===== src/rtl/d_to_ex_pipe_ctl.sv =====
// Decode->execute pipeline register with valid/ready handshake, flush, load-use
// bubble insertion and a saturating count of inserted bubbles.
module d_to_ex_pipe_ctl #(
  parameter int XLEN = 32,
  parameter int REGW = 5,
  parameter int OPW  = 4,
  parameter int CNTW = 16
) (
  input  logic            clk,
  input  logic            rst_n,
  input  logic            D_valid,
  output logic            D_ready,
  input  logic [XLEN-1:0] D_a,
  input  logic [XLEN-1:0] D_a2,
  input  logic [XLEN-1:0] D_b,
  input  logic [XLEN-1:0] D_b2,
  input  logic [OPW-1:0]  D_alu_op,
  input  logic [REGW-1:0] D_rd,
  input  logic            D_brn,
  input  logic            D_ld,
  input  logic            D_str,
  input  logic            D_we,
  input  logic [REGW-1:0] D_rs1,
  input  logic [REGW-1:0] D_rs2,
  input  logic            D_use_rs1,
  input  logic            D_use_rs2,
  input  logic            flush,
  input  logic            EX_ready,
  output logic            EX_valid,
  output logic [XLEN-1:0] EX_a,
  output logic [XLEN-1:0] EX_a2,
  output logic [XLEN-1:0] EX_b,
  output logic [XLEN-1:0] EX_b2,
  output logic [OPW-1:0]  EX_alu_op,
  output logic [REGW-1:0] EX_rd,
  output logic            EX_brn,
  output logic            EX_ld,
  output logic            EX_str,
  output logic            EX_we,
  output logic [CNTW-1:0] bubble_cnt
);

  logic            r_valid;
  logic [XLEN-1:0] r_a;
  logic [XLEN-1:0] r_a2;
  logic [XLEN-1:0] r_b;
  logic [XLEN-1:0] r_b2;
  logic [OPW-1:0]  r_alu_op;
  logic [REGW-1:0] r_rd;
  // Control bits packed as {brn, ld, str, we}; cleared whenever the slot empties.
  logic [3:0]      r_ctrl;
  logic [CNTW-1:0] r_bubble_cnt;

  logic w_ex_free;
  logic w_src1_hit;
  logic w_src2_hit;
  logic w_hazard;

  // Slot availability, load-use detection and the combinational accept signal.
  always_comb begin
    w_src1_hit = D_use_rs1 && (D_rs1 == r_rd);
    w_src2_hit = D_use_rs2 && (D_rs2 == r_rd);
    w_hazard   = D_valid && r_valid && r_ctrl[2] && (r_rd != {REGW{1'b0}}) &&
                 (w_src1_hit || w_src2_hit);
    w_ex_free  = !r_valid || EX_ready;
    D_ready    = w_ex_free && !w_hazard && !flush;
  end

  // EX slot update: flush beats hold beats bubble beats load; data fields only change on load.
  always_ff @(posedge clk or negedge rst_n) begin
    if (!rst_n) begin
      r_valid      <= 1'b0;
      r_a          <= {XLEN{1'b0}};
      r_a2         <= {XLEN{1'b0}};
      r_b          <= {XLEN{1'b0}};
      r_b2         <= {XLEN{1'b0}};
      r_alu_op     <= {OPW{1'b0}};
      r_rd         <= {REGW{1'b0}};
      r_ctrl       <= 4'b0000;
      r_bubble_cnt <= {CNTW{1'b0}};
    end else if (flush) begin
      r_valid <= 1'b0;
      r_ctrl  <= 4'b0000;
    end else if (!w_ex_free) begin
      r_valid <= r_valid;
      r_ctrl  <= r_ctrl;
    end else if (w_hazard) begin
      r_valid <= 1'b0;
      r_ctrl  <= 4'b0000;
      if (r_bubble_cnt != {CNTW{1'b1}}) begin
        r_bubble_cnt <= r_bubble_cnt + {{(CNTW-1){1'b0}}, 1'b1};
      end else begin
        r_bubble_cnt <= r_bubble_cnt;
      end
    end else if (D_valid) begin
      r_valid  <= 1'b1;
      r_a      <= D_a;
      r_a2     <= D_a2;
      r_b      <= D_b;
      r_b2     <= D_b2;
      r_alu_op <= D_alu_op;
      r_rd     <= D_rd;
      r_ctrl   <= {D_brn, D_ld, D_str, D_we};
    end else begin
      r_valid <= 1'b0;
      r_ctrl  <= 4'b0000;
    end
  end

  assign EX_valid   = r_valid;
  assign EX_a       = r_a;
  assign EX_a2      = r_a2;
  assign EX_b       = r_b;
  assign EX_b2      = r_b2;
  assign EX_alu_op  = r_alu_op;
  assign EX_rd      = r_rd;
  assign EX_brn     = r_ctrl[3];
  assign EX_ld      = r_ctrl[2];
  assign EX_str     = r_ctrl[1];
  assign EX_we      = r_ctrl[0];
  assign bubble_cnt = r_bubble_cnt;

endmodule


===== config.mk =====
export PLATFORM = asap7
export DESIGN_NAME = d_to_ex_pipe_ctl
export DESIGN_NICKNAME = d
export VERILOG_FILES = /design/src/rtl/d_to_ex_pipe_ctl.sv
export SDC_FILE = /design/constraint.sdc
export NUM_CORES = 1
export LEC_CHECK = 0
export BUFFER_PORTS_ARGS = -buffer_cell BUFx2_ASAP7_75t_R
export CORE_UTILIZATION = 50
export CORNER = TC
export CTS_CLUSTER_DIAMETER = 40
export DETAILED_ROUTE_END_ITERATION = 12
export GPL_TIMING_DRIVEN = 0
export PLACE_DENSITY = 0.88
export SLEW_MARGIN = 20
export SYNTH_ARGS = -nofsm -noshare
export SYNTH_HDL_FRONTEND = slang
export SYNTH_SLANG_ARGS = --single-unit

===== constraint.sdc =====
# times in ps, capacitances in fF
create_clock -name clk -period 330 [get_ports clk]
set_clock_uncertainty 5 [all_clocks]
set_input_delay 49.5 -clock clk [delete_from_list [all_inputs] [get_ports clk]]
set_output_delay 49.5 -clock clk [all_outputs]
set_load 2 [all_outputs]

===== asap7_excerpts/config.mk =====
# From asap7/config.mk (excerpt)
# The design's config.mk overrides what is set with ?=.
export DONT_USE_CELLS          = *x1p*_ASAP7* *xp*_ASAP7*
export DONT_USE_CELLS          += SDF* ICG*
export IO_PLACER_H             ?= M4
export IO_PLACER_V             ?= M5
export MIN_ROUTING_LAYER       ?= M2
export MIN_CLK_ROUTING_LAYER   ?= M4
export MAX_ROUTING_LAYER       ?= M7

===== asap7_excerpts/tech.lef =====
# From asap7/lef/asap7_tech_1x_201209.lef (excerpt)
LAYER M1
  TYPE ROUTING ;
  DIRECTION VERTICAL ;
  PITCH 0.036 ;
  WIDTH 0.018 ;
END M1
LAYER M2
  TYPE ROUTING ;
  DIRECTION HORIZONTAL ;
  WIDTH 0.018 ;
  PITCH 0.045 0.036 ;
END M2
LAYER M3
  TYPE ROUTING ;
  DIRECTION VERTICAL ;
  PITCH 0.036 ;
  WIDTH 0.018 ;
END M3
LAYER M4
  TYPE ROUTING ;
  DIRECTION HORIZONTAL ;
  PITCH 0.048 ;
  WIDTH 0.024 ;
END M4
LAYER M5
  TYPE ROUTING ;
  DIRECTION VERTICAL ;
  PITCH 0.048 ;
  WIDTH 0.024 ;
END M5
LAYER M6
  TYPE ROUTING ;
  DIRECTION HORIZONTAL ;
  PITCH 0.064 ;
  WIDTH 0.032 ;
END M6
LAYER M7
  TYPE ROUTING ;
  DIRECTION VERTICAL ;
  PITCH 0.064 ;
  WIDTH 0.032 ;
  TYPE ROUTING ;
  DIRECTION VERTICAL ;
END M7
# From asap7/lef/asap7sc7p5t_28_R_1x_220121a.lef (excerpt)
SITE asap7sc7p5t
  CLASS CORE ;
  SIZE 0.054 BY 0.270 ;
END asap7sc7p5t

===== asap7_excerpts/setRC.tcl =====
# From asap7/setRC.tcl (excerpt)
# kohm/um and fF/um, for estimates until the routed wires are extracted.
set_layer_rc -layer M2 -resistance 4.62311E-02 -capacitance 1.84542E-01
set_layer_rc -layer M3 -resistance 3.63251E-02 -capacitance 1.53955E-01
set_layer_rc -layer M4 -resistance 2.03083E-02 -capacitance 1.89434E-01
set_layer_rc -layer M5 -resistance 1.93005E-02 -capacitance 1.71593E-01
set_layer_rc -layer M6 -resistance 1.18619E-02 -capacitance 1.76146E-01
set_layer_rc -layer M7 -resistance 1.25311E-02 -capacitance 1.47030E-01
set_wire_rc -signal -resistance 3.23151E-02 -capacitance 1.73323E-01
set_wire_rc -clock -resistance 5.13971E-02 -capacitance 1.44549E-01

===== asap7_excerpts/cells.lib =====
/* Excerpt of the cell library that the flow read, with its values unchanged. It holds, for a
   selection of cell families, the type with the most instances after synthesis of run 1. Some cells
   of the worst setup path after layout of run 1 are included. Some of that path's arcs have their
   delay table, with only the index points near the path's slews and loads. Where several tables fit
   an arc's edges, the slowest sets its delay; tables that set no delay on this path are left out.
   Further tables are examples, with their first few index points only. All files have the units and
   conditions of the first. Everything else is left out. */
/* asap7/lib/NLDM/asap7sc7p5t_AO_RVT_TT_nldm_211120.lib.gz */
library (asap7sc7p5t_AO_RVT_TT_nldm_211120) {
  delay_model : table_lookup;
  capacitive_load_unit (1,ff);
  leakage_power_unit : "1pW";
  time_unit : "1ps";
  voltage_unit : "1V";
  input_threshold_pct_fall : 50;
  input_threshold_pct_rise : 50;
  nom_temperature : 25;
  nom_voltage : 0.7;
  output_threshold_pct_fall : 50;
  output_threshold_pct_rise : 50;
  slew_lower_threshold_pct_fall : 10;
  slew_lower_threshold_pct_rise : 10;
  slew_upper_threshold_pct_fall : 90;
  slew_upper_threshold_pct_rise : 90;
  operating_conditions (PVT_0P7V_25C) {
    process : 1;
    temperature : 25;
    voltage : 0.7;
  }
  power_lut_template (power_template_7x7_x1) {
    variable_1 : input_transition_time;
    variable_2 : total_output_net_capacitance;
  }
  cell (AO21x1_ASAP7_75t_R) {
    area : 0.08748;
    leakage_power () {
      value : 121.333;
    }
    pin (Y) {
      direction : output;
      function : "(A1 * A2) + (B)";
      internal_power () {
        related_pin : "B";
        when : "(!A1 * !A2)";
        rise_power (power_template_7x7_x1) {
          index_1 ("5, 10");
          index_2 ("0.72, 1.44, 2.88");
          values ( \
            "0.101072, 0.105126, 0.108445", \
            "0.096912, 0.100737, 0.104178" \
          );
        }
      }
    }
    pin (A1) {
      direction : input;
      capacitance : 0.556025;
    }
    pin (A2) {
      direction : input;
      capacitance : 0.57002;
    }
    pin (B) {
      direction : input;
      capacitance : 0.570737;
    }
  }
}
/* asap7/lib/NLDM/asap7sc7p5t_INVBUF_RVT_TT_nldm_220122.lib.gz */
library (asap7sc7p5t_INVBUF_RVT_TT_nldm_211120) {
  lu_table_template (delay_template_7x7_x1) {
    variable_1 : input_net_transition;
    variable_2 : total_output_net_capacitance;
  }
  cell (BUFx3_ASAP7_75t_R) {
    area : 0.08748;
    pin (Y) {
      direction : output;
      function : "A";
      timing () {
        related_pin : "A";
        timing_sense : positive_unate;
        timing_type : combinational;
        cell_fall (delay_template_7x7_x1) {
          index_1 ("5, 10, 20, 40");
          index_2 ("1.44, 2.88");
          values ( \
            "16.6395, 18.8667", \
            "18.3329, 20.5664", \
            "22.0225, 24.2364", \
            "28.2286, 30.5576" \
          );
        }
      }
    }
    pin (A) {
      direction : input;
      capacitance : 0.62959;
    }
  }
  cell (INVx1_ASAP7_75t_R) {
    area : 0.04374;
    leakage_power () {
      value : 51.1588;
    }
    pin (Y) {
      direction : output;
      function : "!A";
    }
    pin (A) {
      direction : input;
      capacitance : 0.619928;
    }
  }
}
/* asap7/lib/NLDM/asap7sc7p5t_OA_RVT_TT_nldm_211120.lib.gz */
library (asap7sc7p5t_OA_RVT_TT_nldm_211120) {
  lu_table_template (delay_template_7x7_x1) {
    variable_1 : input_net_transition;
    variable_2 : total_output_net_capacitance;
  }
  cell (OA21x2_ASAP7_75t_R) {
    area : 0.10206;
    pin (Y) {
      direction : output;
      function : "(A1 * B) + (A2 * B)";
      timing () {
        related_pin : "A1";
        timing_sense : positive_unate;
        timing_type : combinational;
        cell_fall (delay_template_7x7_x1) {
          index_1 ("5, 10, 20");
          index_2 ("1.44, 2.88, 5.76");
          values ( \
            "23.8591, 27.3456, 33.0815", \
            "25.1168, 28.5936, 34.3381", \
            "27.6404, 31.1131, 36.8611" \
          );
        }
      }
    }
    pin (A1) {
      direction : input;
      capacitance : 0.554684;
    }
    pin (A2) {
      direction : input;
      capacitance : 0.584891;
    }
    pin (B) {
      direction : input;
      capacitance : 0.572654;
    }
  }
}
/* asap7/lib/NLDM/asap7sc7p5t_SEQ_RVT_TT_nldm_220123.lib */
library (asap7sc7p5t_SEQ_RVT_TT_nldm_220123) {
  lu_table_template (delay_template_7x7) {
    variable_1 : input_net_transition;
    variable_2 : total_output_net_capacitance;
  }
  power_lut_template (passive_power_template_7x1) {
    variable_1 : input_transition_time;
  }
  cell (DFFASRHQNx1_ASAP7_75t_R) {
    area : 0.37908;
    leakage_power () {
      value : 288.555;
    }
    pin (QN) {
      direction : output;
      function : "IQN";
      timing () {
        related_pin : "CLK";
        timing_sense : non_unate;
        timing_type : rising_edge;
        cell_fall (delay_template_7x7) {
          index_1 ("10, 20");
          index_2 ("1.44, 2.88");
          values ( \
            "59.8579, 68.9454", \
            "63.2169, 72.3062" \
          );
        }
      }
    }
    pin (CLK) {
      direction : input;
      capacitance : 0.462899;
      internal_power () {
        when : "(!D * !RESETN * !SETN * !QN)";
        rise_power (passive_power_template_7x1) {
          index_1 ("5, 10");
          values ( \
            "0.267014, 0.264108" \
          );
        }
      }
    }
    pin (D) {
      direction : input;
      capacitance : 0.561679;
    }
    pin (RESETN) {
      direction : input;
      capacitance : 0.73979;
    }
    pin (SETN) {
      direction : input;
      capacitance : 1.07945;
    }
    ff (IQN,IQNN) {
      clear : "!SETN";
      clocked_on : "CLK";
      next_state : "!D";
      preset : "!RESETN";
    }
  }
}
/* asap7/lib/NLDM/asap7sc7p5t_SIMPLE_RVT_TT_nldm_211120.lib.gz */
library (asap7sc7p5t_SIMPLE_RVT_TT_nldm_211120) {
  lu_table_template (delay_template_7x7_x1) {
    variable_1 : input_net_transition;
    variable_2 : total_output_net_capacitance;
  }
  cell (AND4x1_ASAP7_75t_R) {
    area : 0.10206;
    pin (Y) {
      direction : output;
      function : "(A * B * C * D)";
      timing () {
        related_pin : "B";
        timing_sense : positive_unate;
        timing_type : combinational;
        cell_rise (delay_template_7x7_x1) {
          index_1 ("5, 10, 20");
          index_2 ("1.44, 2.88");
          values ( \
            "32.177, 39.1535", \
            "33.2194, 40.2012", \
            "35.3909, 42.3627" \
          );
        }
      }
    }
    pin (A) {
      direction : input;
      capacitance : 0.59462;
    }
    pin (B) {
      direction : input;
      capacitance : 0.552521;
    }
    pin (C) {
      direction : input;
      capacitance : 0.549304;
    }
    pin (D) {
      direction : input;
      capacitance : 0.567779;
    }
  }
  cell (XOR2x2_ASAP7_75t_R) {
    area : 0.16038;
    pin (Y) {
      direction : output;
      function : "(A * !B) + (!A * B)";
      timing () {
        related_pin : "A";
        timing_sense : negative_unate;
        timing_type : combinational;
        when : "B";
        cell_rise (delay_template_7x7_x1) {
          index_1 ("5, 10, 20");
          index_2 ("1.44, 2.88");
          values ( \
            "32.1664, 35.9781", \
            "33.7981, 37.603", \
            "37.0541, 40.8184" \
          );
        }
      }
    }
    pin (A) {
      direction : input;
      capacitance : 0.920837;
    }
    pin (B) {
      direction : input;
      capacitance : 0.972031;
    }
  }
}

* Cells and area after synthesis of run 1, for the excerpt's cell types *
cells by type
  cell                           number  area of all instances (µm²)
  INVx1                          163     7.130
  DFFASRHQNx1                    158     59.895
  AO21x1                         139     12.160
  BUFx3                          10      0.875
  XOR2x2                         7       1.123
  OA21x2                         5       0.510
  AND4x1                         2       0.204
  types not in the excerpt (20)  261     27.979
  all cells                      745     109.875

* Worst setup path after layout of run 1, arc by arc *
Extracted parasitics: loads include the wires, and delays are computed at the effective capacitance, not at the whole load.

start of the path
  kind = flip-flop to output port
  clock arrival at the launching flip-flop = 83.0 ps

arcs
  cell         pins       edges         input wire delay (ps)  input slew (ps)  fanout  load capacitance (fF)  arc delay (ps)  arrival at the output (ps)
  DFFASRHQNx1  CLK to QN  rise to fall  0.0                    16.1             2       2.38                   67.6            150.6
  BUFx6f       A to Y     fall to fall  0.5                    35.4             3       3.53                   26.2            177.2
  XOR2x2       A to Y     fall to rise  0.8                    10.2             1       0.68                   31.8            209.9
  AND4x1       B to Y     rise to rise  0.1                    9.3              2       2.00                   35.7            245.6
  AOI22x1      B2 to Y    rise to fall  0.3                    26.0             2       2.61                   21.5            267.4
  BUFx3        A to Y     fall to fall  0.5                    27.6             2       1.54                   24.5            292.4
  OA21x2       A1 to Y    fall to fall  0.1                    8.7              1       0.89                   23.5            315.9
  BUFx3        A to Y     fall to fall  0.1                    9.3              1       2.22                   19.2            335.2

at the end point
  arrival = 335.5 ps
  required time = 275.5 ps
  slack = -60.0 ps

==> flow_summary.toml, run 1 <==
[run_status]
status = "complete, but fails checks"
violations = "setup timing"

[clock_tree]
clkTransAtPathRegs_ps = 18
ctsRootBufferMaster = "BUFx4"
htree_levels = 4
cts_buffers = 17
clk_latency_ps = 85
cts.sinks = 158
cts_buffer_depth = 2
cts_tree = "done"

[route]
ant_nets = 0
wl_per_cell_um = 2.24
first_pass_iters = 4
drcViolationCount = 0
drt_iter0_markers = 302
routed_wl_um = 3190
via_per_inst = 6.94
vias = 9889

[final_layout]
drive_gt1_share_pct = 49.3
stdcell_area_um2 = 164
fillers = 918
nNetsFinal = 1462
syn2layout_area_growth_pct = 49.1
antennaDiodeCount = 0

[power]
powerDensity_nw_per_um2 = 9250
p_clk_share_pct = 30.9
p_total_mw = 1.52
power.internal_mw = 1.02
switchingPower_mw = 0.494
swShare_pct = 32.6
p_leak_nw = 144
pwr-share-comb_pct = 32.0
peakVddDrop_v = 0.00398
power_frac_seq_pct = 37.1

[global_routing]
grt_pass1_wl_um = 4710
grt_max_degree = 68
grt_use_total_pct = 13.1
grt_pass1_vias = 9014
overflow = 0

[critical_path]
startpoint = "EX_rd[2]$_DFFE_PN0P_"
cp_max_fo = 3
r2r_start = "EX_rd[2]$_DFFE_PN0P_"
reg2reg_to = "EX_b[8]$_DFFE_PN0P_"
worstRegToRegCells = 11
r2r_slack_ps = -39
worst-endpoint-arrival_ps = 335
setup.worst_path.class = "reg2out"
cp-start-kind = "register"
endpoint = "D_ready"
end_kind = "output pin"
required_ps = 276

[floorplanning]
fp.dieW_um = 16.8
ios = 317
start_util_pct = 50.9
core_um2 = 216
dieArea_um2 = 283
row_count = 54
fp.dieH_um = 16.8

[yosys]
synth-main-ff-cell = "DFFASRHQNx1"
yosysWarnings = 1
synth.distinct_cells = 27
synth_area_per_cell_um2 = 0.147
synthArstFlopShare_pct = 100
syn_inst = 745
seq_area_frac_synth_pct = 54.5
syn_area_um2 = 110
synth_seq_cells = 158

[run]
cap_violations = 0

[timing]
fmax_ghz = 2.56
fin_crit_ps = 390
setup_viol = 156
slew_headroom_pct = 55.7
period_share_pct = 118
finalSetupTns_ps = -4556
hold_violations = 0
rsz0062_at_grt = "true"
worst_pin_slew_ps = 142
setup_ws_ps = -60.0
worst_hold_slack_ps = 5.28
maxSlewViolCount = 0

[place]
hpwl_um = 2200
place_congestion = 0.576
dp_worst_setup_slack_ps = -20.1
portBuffers = 316
place_area_um2 = 144

[hold_path]
hold_class = "in2reg"
## layout by cell type, fill, tap and decap left out, types with 2 or more instances in the layout
cell         instances
BUFx4f               2
NOR2x1               4
OR4x1                7
XNOR2x2              9
OA211x2            137
INVx1              163
OR5x1                5
NOR3x1               2
OR2x2                5
BUFx12f             40
BUFx6f              35
AO21x1             139
XOR2x2               7
AOI21x1              2
TIEHIx1            158
AND5x1               6
INVx3                5
AO32x1               4
XNOR2x1              2
AND2x2               4
BUFx10              16
AND4x1               2
BUFx3               13
INVx6                2
OA21x2               5
OAI21x1              4
INVx4                3
BUFx2              357
AOI22x1              2
OR3x1                8
BUFx24               2
DFFASRHQNx1        158
## cells in the mapped netlist, types with 4 or more instances
master | n | area (um2)
AND2x2 | 4 | 0.350
AND5x1 | 7 | 0.816
AO21x1 | 139 | 12.2
AO32x1 | 4 | 0.467
BUFx2 | 54 | 3.94
BUFx3 | 10 | 0.875
DFFASRHQNx1 | 158 | 59.9
INVx1 | 163 | 7.13
NOR2x1 | 5 | 0.437
OA211x2 | 137 | 16.0
OA21x2 | 5 | 0.510
OAI21x1 | 4 | 0.467
OR2x2 | 5 | 0.437
OR3x1 | 8 | 0.700
OR4x1 | 7 | 0.714
OR5x1 | 5 | 0.583
XNOR2x2 | 9 | 1.44
XOR2x2 | 7 | 1.12
## sequential cells by signal, summed over array words and instances, names as in the netlist
| signal | count |
|---|---|
| EX_a2 | 32 |
| EX_a | 32 |
| EX_b2 | 32 |
| EX_b | 32 |
| bubble_cnt | 16 |
| EX_rd | 5 |
| EX_alu_op | 4 |
| r_ctrl | 4 |
| EX_valid | 1 |
## critical path, cell delays in order, from the launching register on
cell,delay (ps)
DFFASRHQNx1,68
BUFx6f,26
XOR2x2,32
AND4x1,36
AOI22x1,21
BUFx3,25
OA21x2,23
BUFx3,19
## stage by stage
step | cells | utilization [%]
after floorplan | 902 | -
after global placement | 1326 | 66.3
after detailed placement | 1328 | 66.7
after CTS | 1415 | 74.6
after global routing | 1424 | 76.0
final | 1424 | 76.0
## final cells by class
cell class	instances	area, um2	area share [%]
buffer	58	8.76	5.35
clock buffer	19	3.51	2.14
clock inverter	12	1.31	0.801
inverter	163	7.13	4.35
multi-input combinational	359	38.2	23.3
sequential	158	59.9	36.6
tap	108	3.15	1.92
tie	158	6.91	4.22
timing repair buffer	389	35.0	21.3
## worst min path at each step
stage | startpoint | slack [ps] | depth (start not counted) | endpoint
2_1_floorplan | rst_n | 23 | 0 | EX_a2[0]$_DFFE_PN0P_
3_3_place_gp | bubble_cnt[15]$_DFFE_PN0P_ | 57 | 1 | bubble_cnt[15]$_DFFE_PN0P_
3_5_place_dp | rst_n | 48 | 1 | EX_b2[30]$_DFFE_PN0P_
4_1_cts | flush | 3 | 3 | r_ctrl[3]$_DFFE_PN0P_
5_1_grt | flush | 0.2 | 3 | r_ctrl[1]$_DFFE_PN0P_
6_report | flush | 5 | 3 | r_ctrl[1]$_DFFE_PN0P_
## kinds of logic (layout without fill, tap and decap cells)
| kind of cell | count (synthesis) | in the layout | share of synthesized area [%] |
|---|---|---|---|
| compound gates | 295 | 295 | 27.7 |
| buf+inv | 227 | 641 | 10.9 |
| flops | 158 | 158 | 54.5 |
| simple gates | 46 | 46 | 4.25 |
| xor+xnor | 18 | 18 | 2.65 |
| other cells | 1 | 158 | 0.0398 |
## what timing repair did
item / in CTS / in global routing
endpoints found under the setup margin: 137 / 156
gates cloned: 18 / 12
setup buffers: 27 / 9
hold buffers: 11 / 0
pin swaps: 75 / 38
gates resized for setup: 156 / 59
endpoints found under the hold margin: 36 / 0
## layer usage
| metal | track usage [%] | vias to the layer above | wire (um) | share of wire [%] |
|---|---|---|---|---|
| M2 | 28.6 | 5223 | 972 | 30 |
| M7 | 0 | - | 0 | 0 |
| M3 | 25.4 | 999 | 1530 | 48 |
| M6 | 0 | 0 | 0 | 0 |
| M1 | - | 3485 | - | - |
| M4 | 6.10 | 182 | 519 | 16 |
| M5 | 4.54 | 0 | 169 | 5.3 |
## power by group through the flow
stage	clock, mW	sequential, mW	combinational, mW
global placement	0	0.574	0.396
detailed placement	0	0.574	0.402
finish	0.468	0.562	0.486
CTS	0.468	0.562	0.465
floorplan	0	0.570	0.241
global route	0.486	0.565	0.504
Note: power is estimated with default switching activity, not from simulation.
==> inputs of run 2 (changes only) <==
--- a/config.mk
+++ b/config.mk
@@ -11,7 +11,7 @@
 export CTS_CLUSTER_DIAMETER = 40
 export DETAILED_ROUTE_END_ITERATION = 12
 export GPL_TIMING_DRIVEN = 0
-export PLACE_DENSITY = 0.88
+export PLACE_DENSITY_LB_ADDON = 0.3
 export SLEW_MARGIN = 20
 export SYNTH_ARGS = -nofsm -noshare
 export SYNTH_HDL_FRONTEND = slang
==> constraint.sdc (replaced) <==
# times in ps, capacitances in fF
create_clock -name clk -period 380 [get_ports clk]
set_clock_uncertainty 5 [all_clocks]
set_input_delay 57 -clock clk [delete_from_list [all_inputs] [get_ports clk]]
set_output_delay 57 -clock clk [all_outputs]
set_load 2 [all_outputs]
==> run 2 against run 1 <==
The run still ends with setup timing unresolved; final cell count decreased by 3.9%; sequential power decreased by 13%; clock-buffer cell count increased by 3; combinational power decreased by 27%; sequential cell count unchanged; wire length decreased by 9.6%; non-clock buffer count decreased by 55; die area unchanged; global-route usage decreased by 0.87 points; setup slack improved by 55 ps; cell area decreased by 8.8%.
==> flow_summary.toml, run 2 (synthesis gave the netlist of run 1 again) <==
[critical_path]
cp_num_buf_inv = 2
cp.depth = 5
cp_max_fo = 18
cp-start-kind = "register"
crit_chain = "AND5x1 > OR3x1 > BUFx3 > OA21x2 > BUFx6f"
cp_top_family = "flip-flops"
crit_path_max_incr_delay_ps = 78
cpMaxStageDelayCell = "DFFASRHQNx1"
required_ps = 318
worst-endpoint-arrival_ps = 323
setup.worst_path.class = "reg2out"
worstRegToRegCells = 8
end_kind = "output pin"

[route]
vias = 9363
routed_wl_um = 2890
via_per_inst = 6.84
wl_per_cell_um = 2.11
first_pass_iters = 4
drcViolationCount = 0
ant_nets = 0
drt_iter0_markers = 314

[final_layout]
fin_cells = 1368
final_common_cell = "BUFx2"
drive_gt1_share_pct = 46.9
stdcell_area_um2 = 149
antennaDiodeCount = 0
nNetsFinal = 1407
syn2layout_area_growth_pct = 36.0
final_cell_mix = "BUFx2, INVx1, DFFASRHQNx1, TIEHIx1, AO21x1"
fin_util_pct = 69.3

[floorplanning]
dieArea_um2 = 283
row_count = 54
fp.dieH_um = 16.8
core_um2 = 216
start_util_pct = 50.9
ios = 317
fp.dieW_um = 16.8

[timing]
maxSlewViolCount = 0
hold_violations = 0
slew_headroom_pct = 62.9
fmax_ghz = 2.60
setup_ws_ps = -4.59
rsz0062_at_grt = "true"
period_share_pct = 101
fin_crit_ps = 385
worst_pin_slew_ps = 119
setup_viol = 1

[place]
portBuffers = 316
place_area_um2 = 144
dpl.cell_count = 1328
place_congestion = 0.585
dp_worst_setup_slack_ps = 33.2
hpwl_um = 2190

[clock_tree]
htree_levels = 4
ctsRootBufferMaster = "BUFx4"
cts.sinks = 158
cts_buffers = 17
cts_tree = "done"
cts_buffer_depth = 2
clk_latency_ps = 85
clkTransAtPathRegs_ps = 15

[global_routing]
grt_pass1_wl_um = 4420
grt_max_degree = 68
overflow = 0
grt_pass1_vias = 8603
grt_use_total_pct = 12.2

[hold_path]
hold_class = "in2reg"
hold_depth = 3

[run]
cap_violations = 0

[run_status]
violations = "setup timing"
status = "complete, but fails checks"

[power]
p_leak_nw = 108
peakVddDrop_v = 0.00376
powerDensity_nw_per_um2 = 8410
p_total_mw = 1.26
[run 2: what timing repair did]
action | CTS | global route
gates resized for setup | 4 | 0
hold buffers | 7 | 1
endpoints found under the hold margin | 31 | 1
gates cloned | 0 | 0
endpoints found under the setup margin | 1 | 1
setup buffers | 4 | 0
pin swaps | 4 | 3
[run 2: final timing paths]
| kind | startpoint | endpoint | slack (ps) |
|---|---|---|---|
| setup / recovery | EX_rd[2]$_DFFE_PN0P_ | D_ready | -5 |
| hold / removal | D_brn | r_ctrl[3]$_DFFE_PN0P_ | 5 |
| setup reg to reg | EX_rd[1]$_DFFE_PN0P_ | EX_b2[12]$_DFFE_PN0P_ | 15 |
| hold reg to reg | bubble_cnt[15]$_DFFE_PN0P_ | bubble_cnt[15]$_DFFE_PN0P_ | 56 |
| max in group asynchronous | rst_n | EX_b2[26]$_DFFE_PN0P_ | 297 |
| min in group asynchronous | rst_n | EX_b[17]$_DFFE_PN0P_ | 14 |
[run 2: per-stage QoR]
stage	TNS [ps]	hold WS, ps
after floorplan	0	30.8
after global placement	0	57.7
after detailed placement	0	53.3
after CTS	-11.9	1.16
after global routing	-13.9	0.679
final	-4.59	4.71
[run 2: final cells by class]
type                    count  area [um2]
tie cells                 158        6.91
inverters                 163        7.13
plain buffers              62        4.68
fillers                  1135        66.3
clock inverters             8       0.714
flip-flops and latches    158        59.9
well taps                 108        3.15
multi-input cells         359        38.0
repair buffers            330        25.0
clock buffers              22        3.99
[run 2: power breakdown]
group / internal, mW / leakage (nW) / total, mW / switching (mW)
clock network: 0.223 / 6.69 / 0.411 / 0.187
registers: 0.467 / 26.5 / 0.490 / 0.0233
logic: 0.168 / 74.5 / 0.356 / 0.188
[run 2: worst min-delay path: stages]
cell	delay, ps
BUFx2	15
BUFx2	17
AO32x1	18
[run 2: routing by layer]
layer	part of all wire, %	GRT usage (%)	wire [um]	up-vias
M1	-	-	-	3373
M2	34	27.2	968	4930
M3	45	22.7	1310	869
M4	15	5.81	426	191
M5	6.2	4.90	180	0
M6	0	0	0	0
M7	0	0	0	-
==> inputs of run 3 (changes only) <==
--- a/config.mk
+++ b/config.mk
@@ -5,6 +5,7 @@
 export SDC_FILE = /design/constraint.sdc
 export NUM_CORES = 1
 export LEC_CHECK = 0
+export ABC_AREA = 1
 export BUFFER_PORTS_ARGS = -buffer_cell BUFx2_ASAP7_75t_R
 export CORE_UTILIZATION = 50
 export CORNER = TC
==> run 3 against run 2 <==
Non-clock buffer count grew 240; the flow now finishes without violations; sequential cell count is the same; fmax up 5.1%; hold slack worse by 1.5 ps; critical path depth is 3 higher; cell area is 24% higher; clock power increased by 6.8%; synthesized cell count is 25% higher.
==> flow_summary.toml, run 3 <==
[run_status]
status = "finished, final reports clean"

[global_routing]
overflow = 0
grt_pass1_vias = 10200
grt_pass1_wl_um = 5030
grt_max_degree = 67
grt_use_total_pct = 12.1

[final_layout]
stdcell_area_um2 = 186
fillers = 1119
final_cell_mix = "BUFx2, INVx1, OAI21x1, DFFASRHQNx1, TIEHIx1"
drive_gt1_share_pct = 40.5
final_common_cell = "BUFx2"
nNetsFinal = 1843
syn2layout_area_growth_pct = 46.7
antennaDiodeCount = 0

[floorplanning]
fp.dieH_um = 17.9
ios = 317
row_count = 58
fp.dieW_um = 17.9
start_util_pct = 50.9
core_um2 = 249
dieArea_um2 = 321

[clock_tree]
clkTransAtPathRegs_ps = 17
cts_tree = "done"
clk_latency_ps = 86
cts.sinks = 158
htree_levels = 4
cts_buffer_depth = 2
cts_buffers = 17
ctsRootBufferMaster = "BUFx4"

[critical_path]
crit_chain = "BUFx6f > XOR2x2 > NAND2x1 > NOR2x1 > NAND2x1 > AOI21x1 > NOR2x2 > BUFx2"
cp_top_family = "flip-flops"
crit_top_cell = "NAND2x1"
required_ps = 318
worst-endpoint-arrival_ps = 304
cp-start-kind = "register"
cp_max_fo = 5
cp_num_buf_inv = 2
end_kind = "output pin"
cpMaxStageDelayCell = "DFFASRHQNx1"
crit_path_max_incr_delay_ps = 61
setup.worst_path.class = "reg2out"

[route]
vias = 10700
drt_iter0_markers = 168
first_pass_iters = 4
via_per_inst = 5.92
routed_wl_um = 3300
wl_per_cell_um = 1.82
ant_nets = 0
wl_m2_um = 978
dr_wl_m4_um = 412
drcViolationCount = 0
m3_length_um = 1700

[yosys]
synth_top_cell_by_area = "DFFASRHQNx1"
synth_seq_cells = 158
synth-main-ff-cell = "DFFASRHQNx1"
synth_top_area_share_pct = 47.4
synth.distinct_cells = 26
syn_area_um2 = 126
ys_top_cells_by_count = "INVx1, OAI21x1, DFFASRHQNx1, BUFx2, NAND2x1"
seq_area_frac_synth_pct = 47.4
yosysWarnings = 1
ys_top_cells_by_area = "DFFASRHQNx1, OAI21x1, INVx1"
syn_inst = 929
yosysMostFrequentCell = "INVx1"
synthArstFlopShare_pct = 100
synth_area_per_cell_um2 = 0.136

[power]
powerDensity_nw_per_um2 = 7620
p_leak_nw = 129
p_total_mw = 1.41
peakVddDrop_v = 0.00333

[timing]
hold_violations = 0
finalSetupTns_ps = 0
period_share_pct = 96.3
fmax_ghz = 2.73
maxSlewViolCount = 0
setup_viol = 0
slew_headroom_pct = 41.4
setup_ws_ps = 14.1
worst_hold_slack_ps = 3.22
fin_crit_ps = 366
worst_pin_slew_ps = 188
rsz0062_at_grt = "false"

[place]
dp_worst_setup_slack_ps = 25.8
hpwl_um = 2230
portBuffers = 316
place_congestion = 0.551
place_area_um2 = 161

[hold_path]
hold_class = "in2reg"

[run]
cap_violations = 0
run 3: layout make-up:
class | count | area (um2) | share of cell area, %
flip-flops and latches | 158 | 59.9 | 32.3
multi-input cells | 404 | 47.1 | 25.4
repair buffers | 580 | 43.1 | 23.2
inverters | 314 | 13.8 | 7.44
tie cells | 158 | 6.91 | 3.72
plain buffers | 52 | 5.64 | 3.04
clock buffers | 20 | 3.79 | 2.04
well taps | 116 | 3.38 | 1.82
clock inverters | 12 | 1.90 | 1.02
run 3: path summary, 6_finish.rpt:
kind	to	startpoint	cells past startpoint	slack, ps
max	D_ready	EX_rd[1]$_DFFE_PN0P_	8	14
min	EX_b[11]$_DFFE_PN0P_	D_b[11]	4	3
max reg2reg	bubble_cnt[7]$_DFFE_PN0P_	EX_rd[3]$_DFFE_PN0P_	12	19
min reg2reg	EX_b[8]$_DFFE_PN0P_	EX_b[8]$_DFFE_PN0P_	3	59
max in group asynchronous	EX_a[19]$_DFFE_PN0P_	rst_n	4	271
min in group asynchronous	EX_a2[23]$_DFFE_PN0P_	rst_n	4	12
run 3: what timing repair did:
action                                  CTS  global route
setup buffers                             1             2
gates resized for setup                   0             0
pin swaps                                 1             1
hold buffers                            217            42
endpoints found under the setup margin    1             1
endpoints found under the hold margin   180            42
run 3: kinds of logic (layout without fill, tap and decap cells):
group,after synthesis,in the layout,synth area share [%]
xor+xnor,16,16,2.06
compound gates,318,318,29.3
buf+inv,366,978,15.4
simple gates,70,70,5.88
other cells,1,158,0.0346
flops,158,158,47.4
run 3: per-layer routing:
metal,share of wire (%),up-vias,GRT usage [%]
M1,-,4112,-
M2,30,5568,23.7
M3,52,822,25.6
M4,12,227,5.69
M5,6.1,4,4.22
M6,0,0,0
M7,0,-,0
run 3: report_power, final:
| part | internal (mW) | total (mW) | leakage, nW | switching (mW) |
|---|---|---|---|---|
| clock network | 0.224 | 0.439 | 7.15 | 0.216 |
| logic | 0.201 | 0.491 | 95.4 | 0.290 |
| registers | 0.463 | 0.484 | 26.3 | 0.0209 |
run 3: metrics by stage:
step | utilization (%) | cells
after detailed placement | 64.6 | 1520
final | 74.6 | 1814
after CTS | 73.3 | 1770
after global placement | 64.3 | 1518
after floorplan | - | 1086
after global routing | 74.6 | 1814
run 3: worst register-to-register path: stages (launching register included):
cell and delay [ps]:
DFFASRHQNx1 56, BUFx3 30, XOR2x1 32, INVx1 13, NOR2x1 13, NAND2x1 16
AOI21x1 19, BUFx3 23, BUFx3 19, NAND2x1 31, BUFx2 53, OAI21x1 21
OAI21x1 10
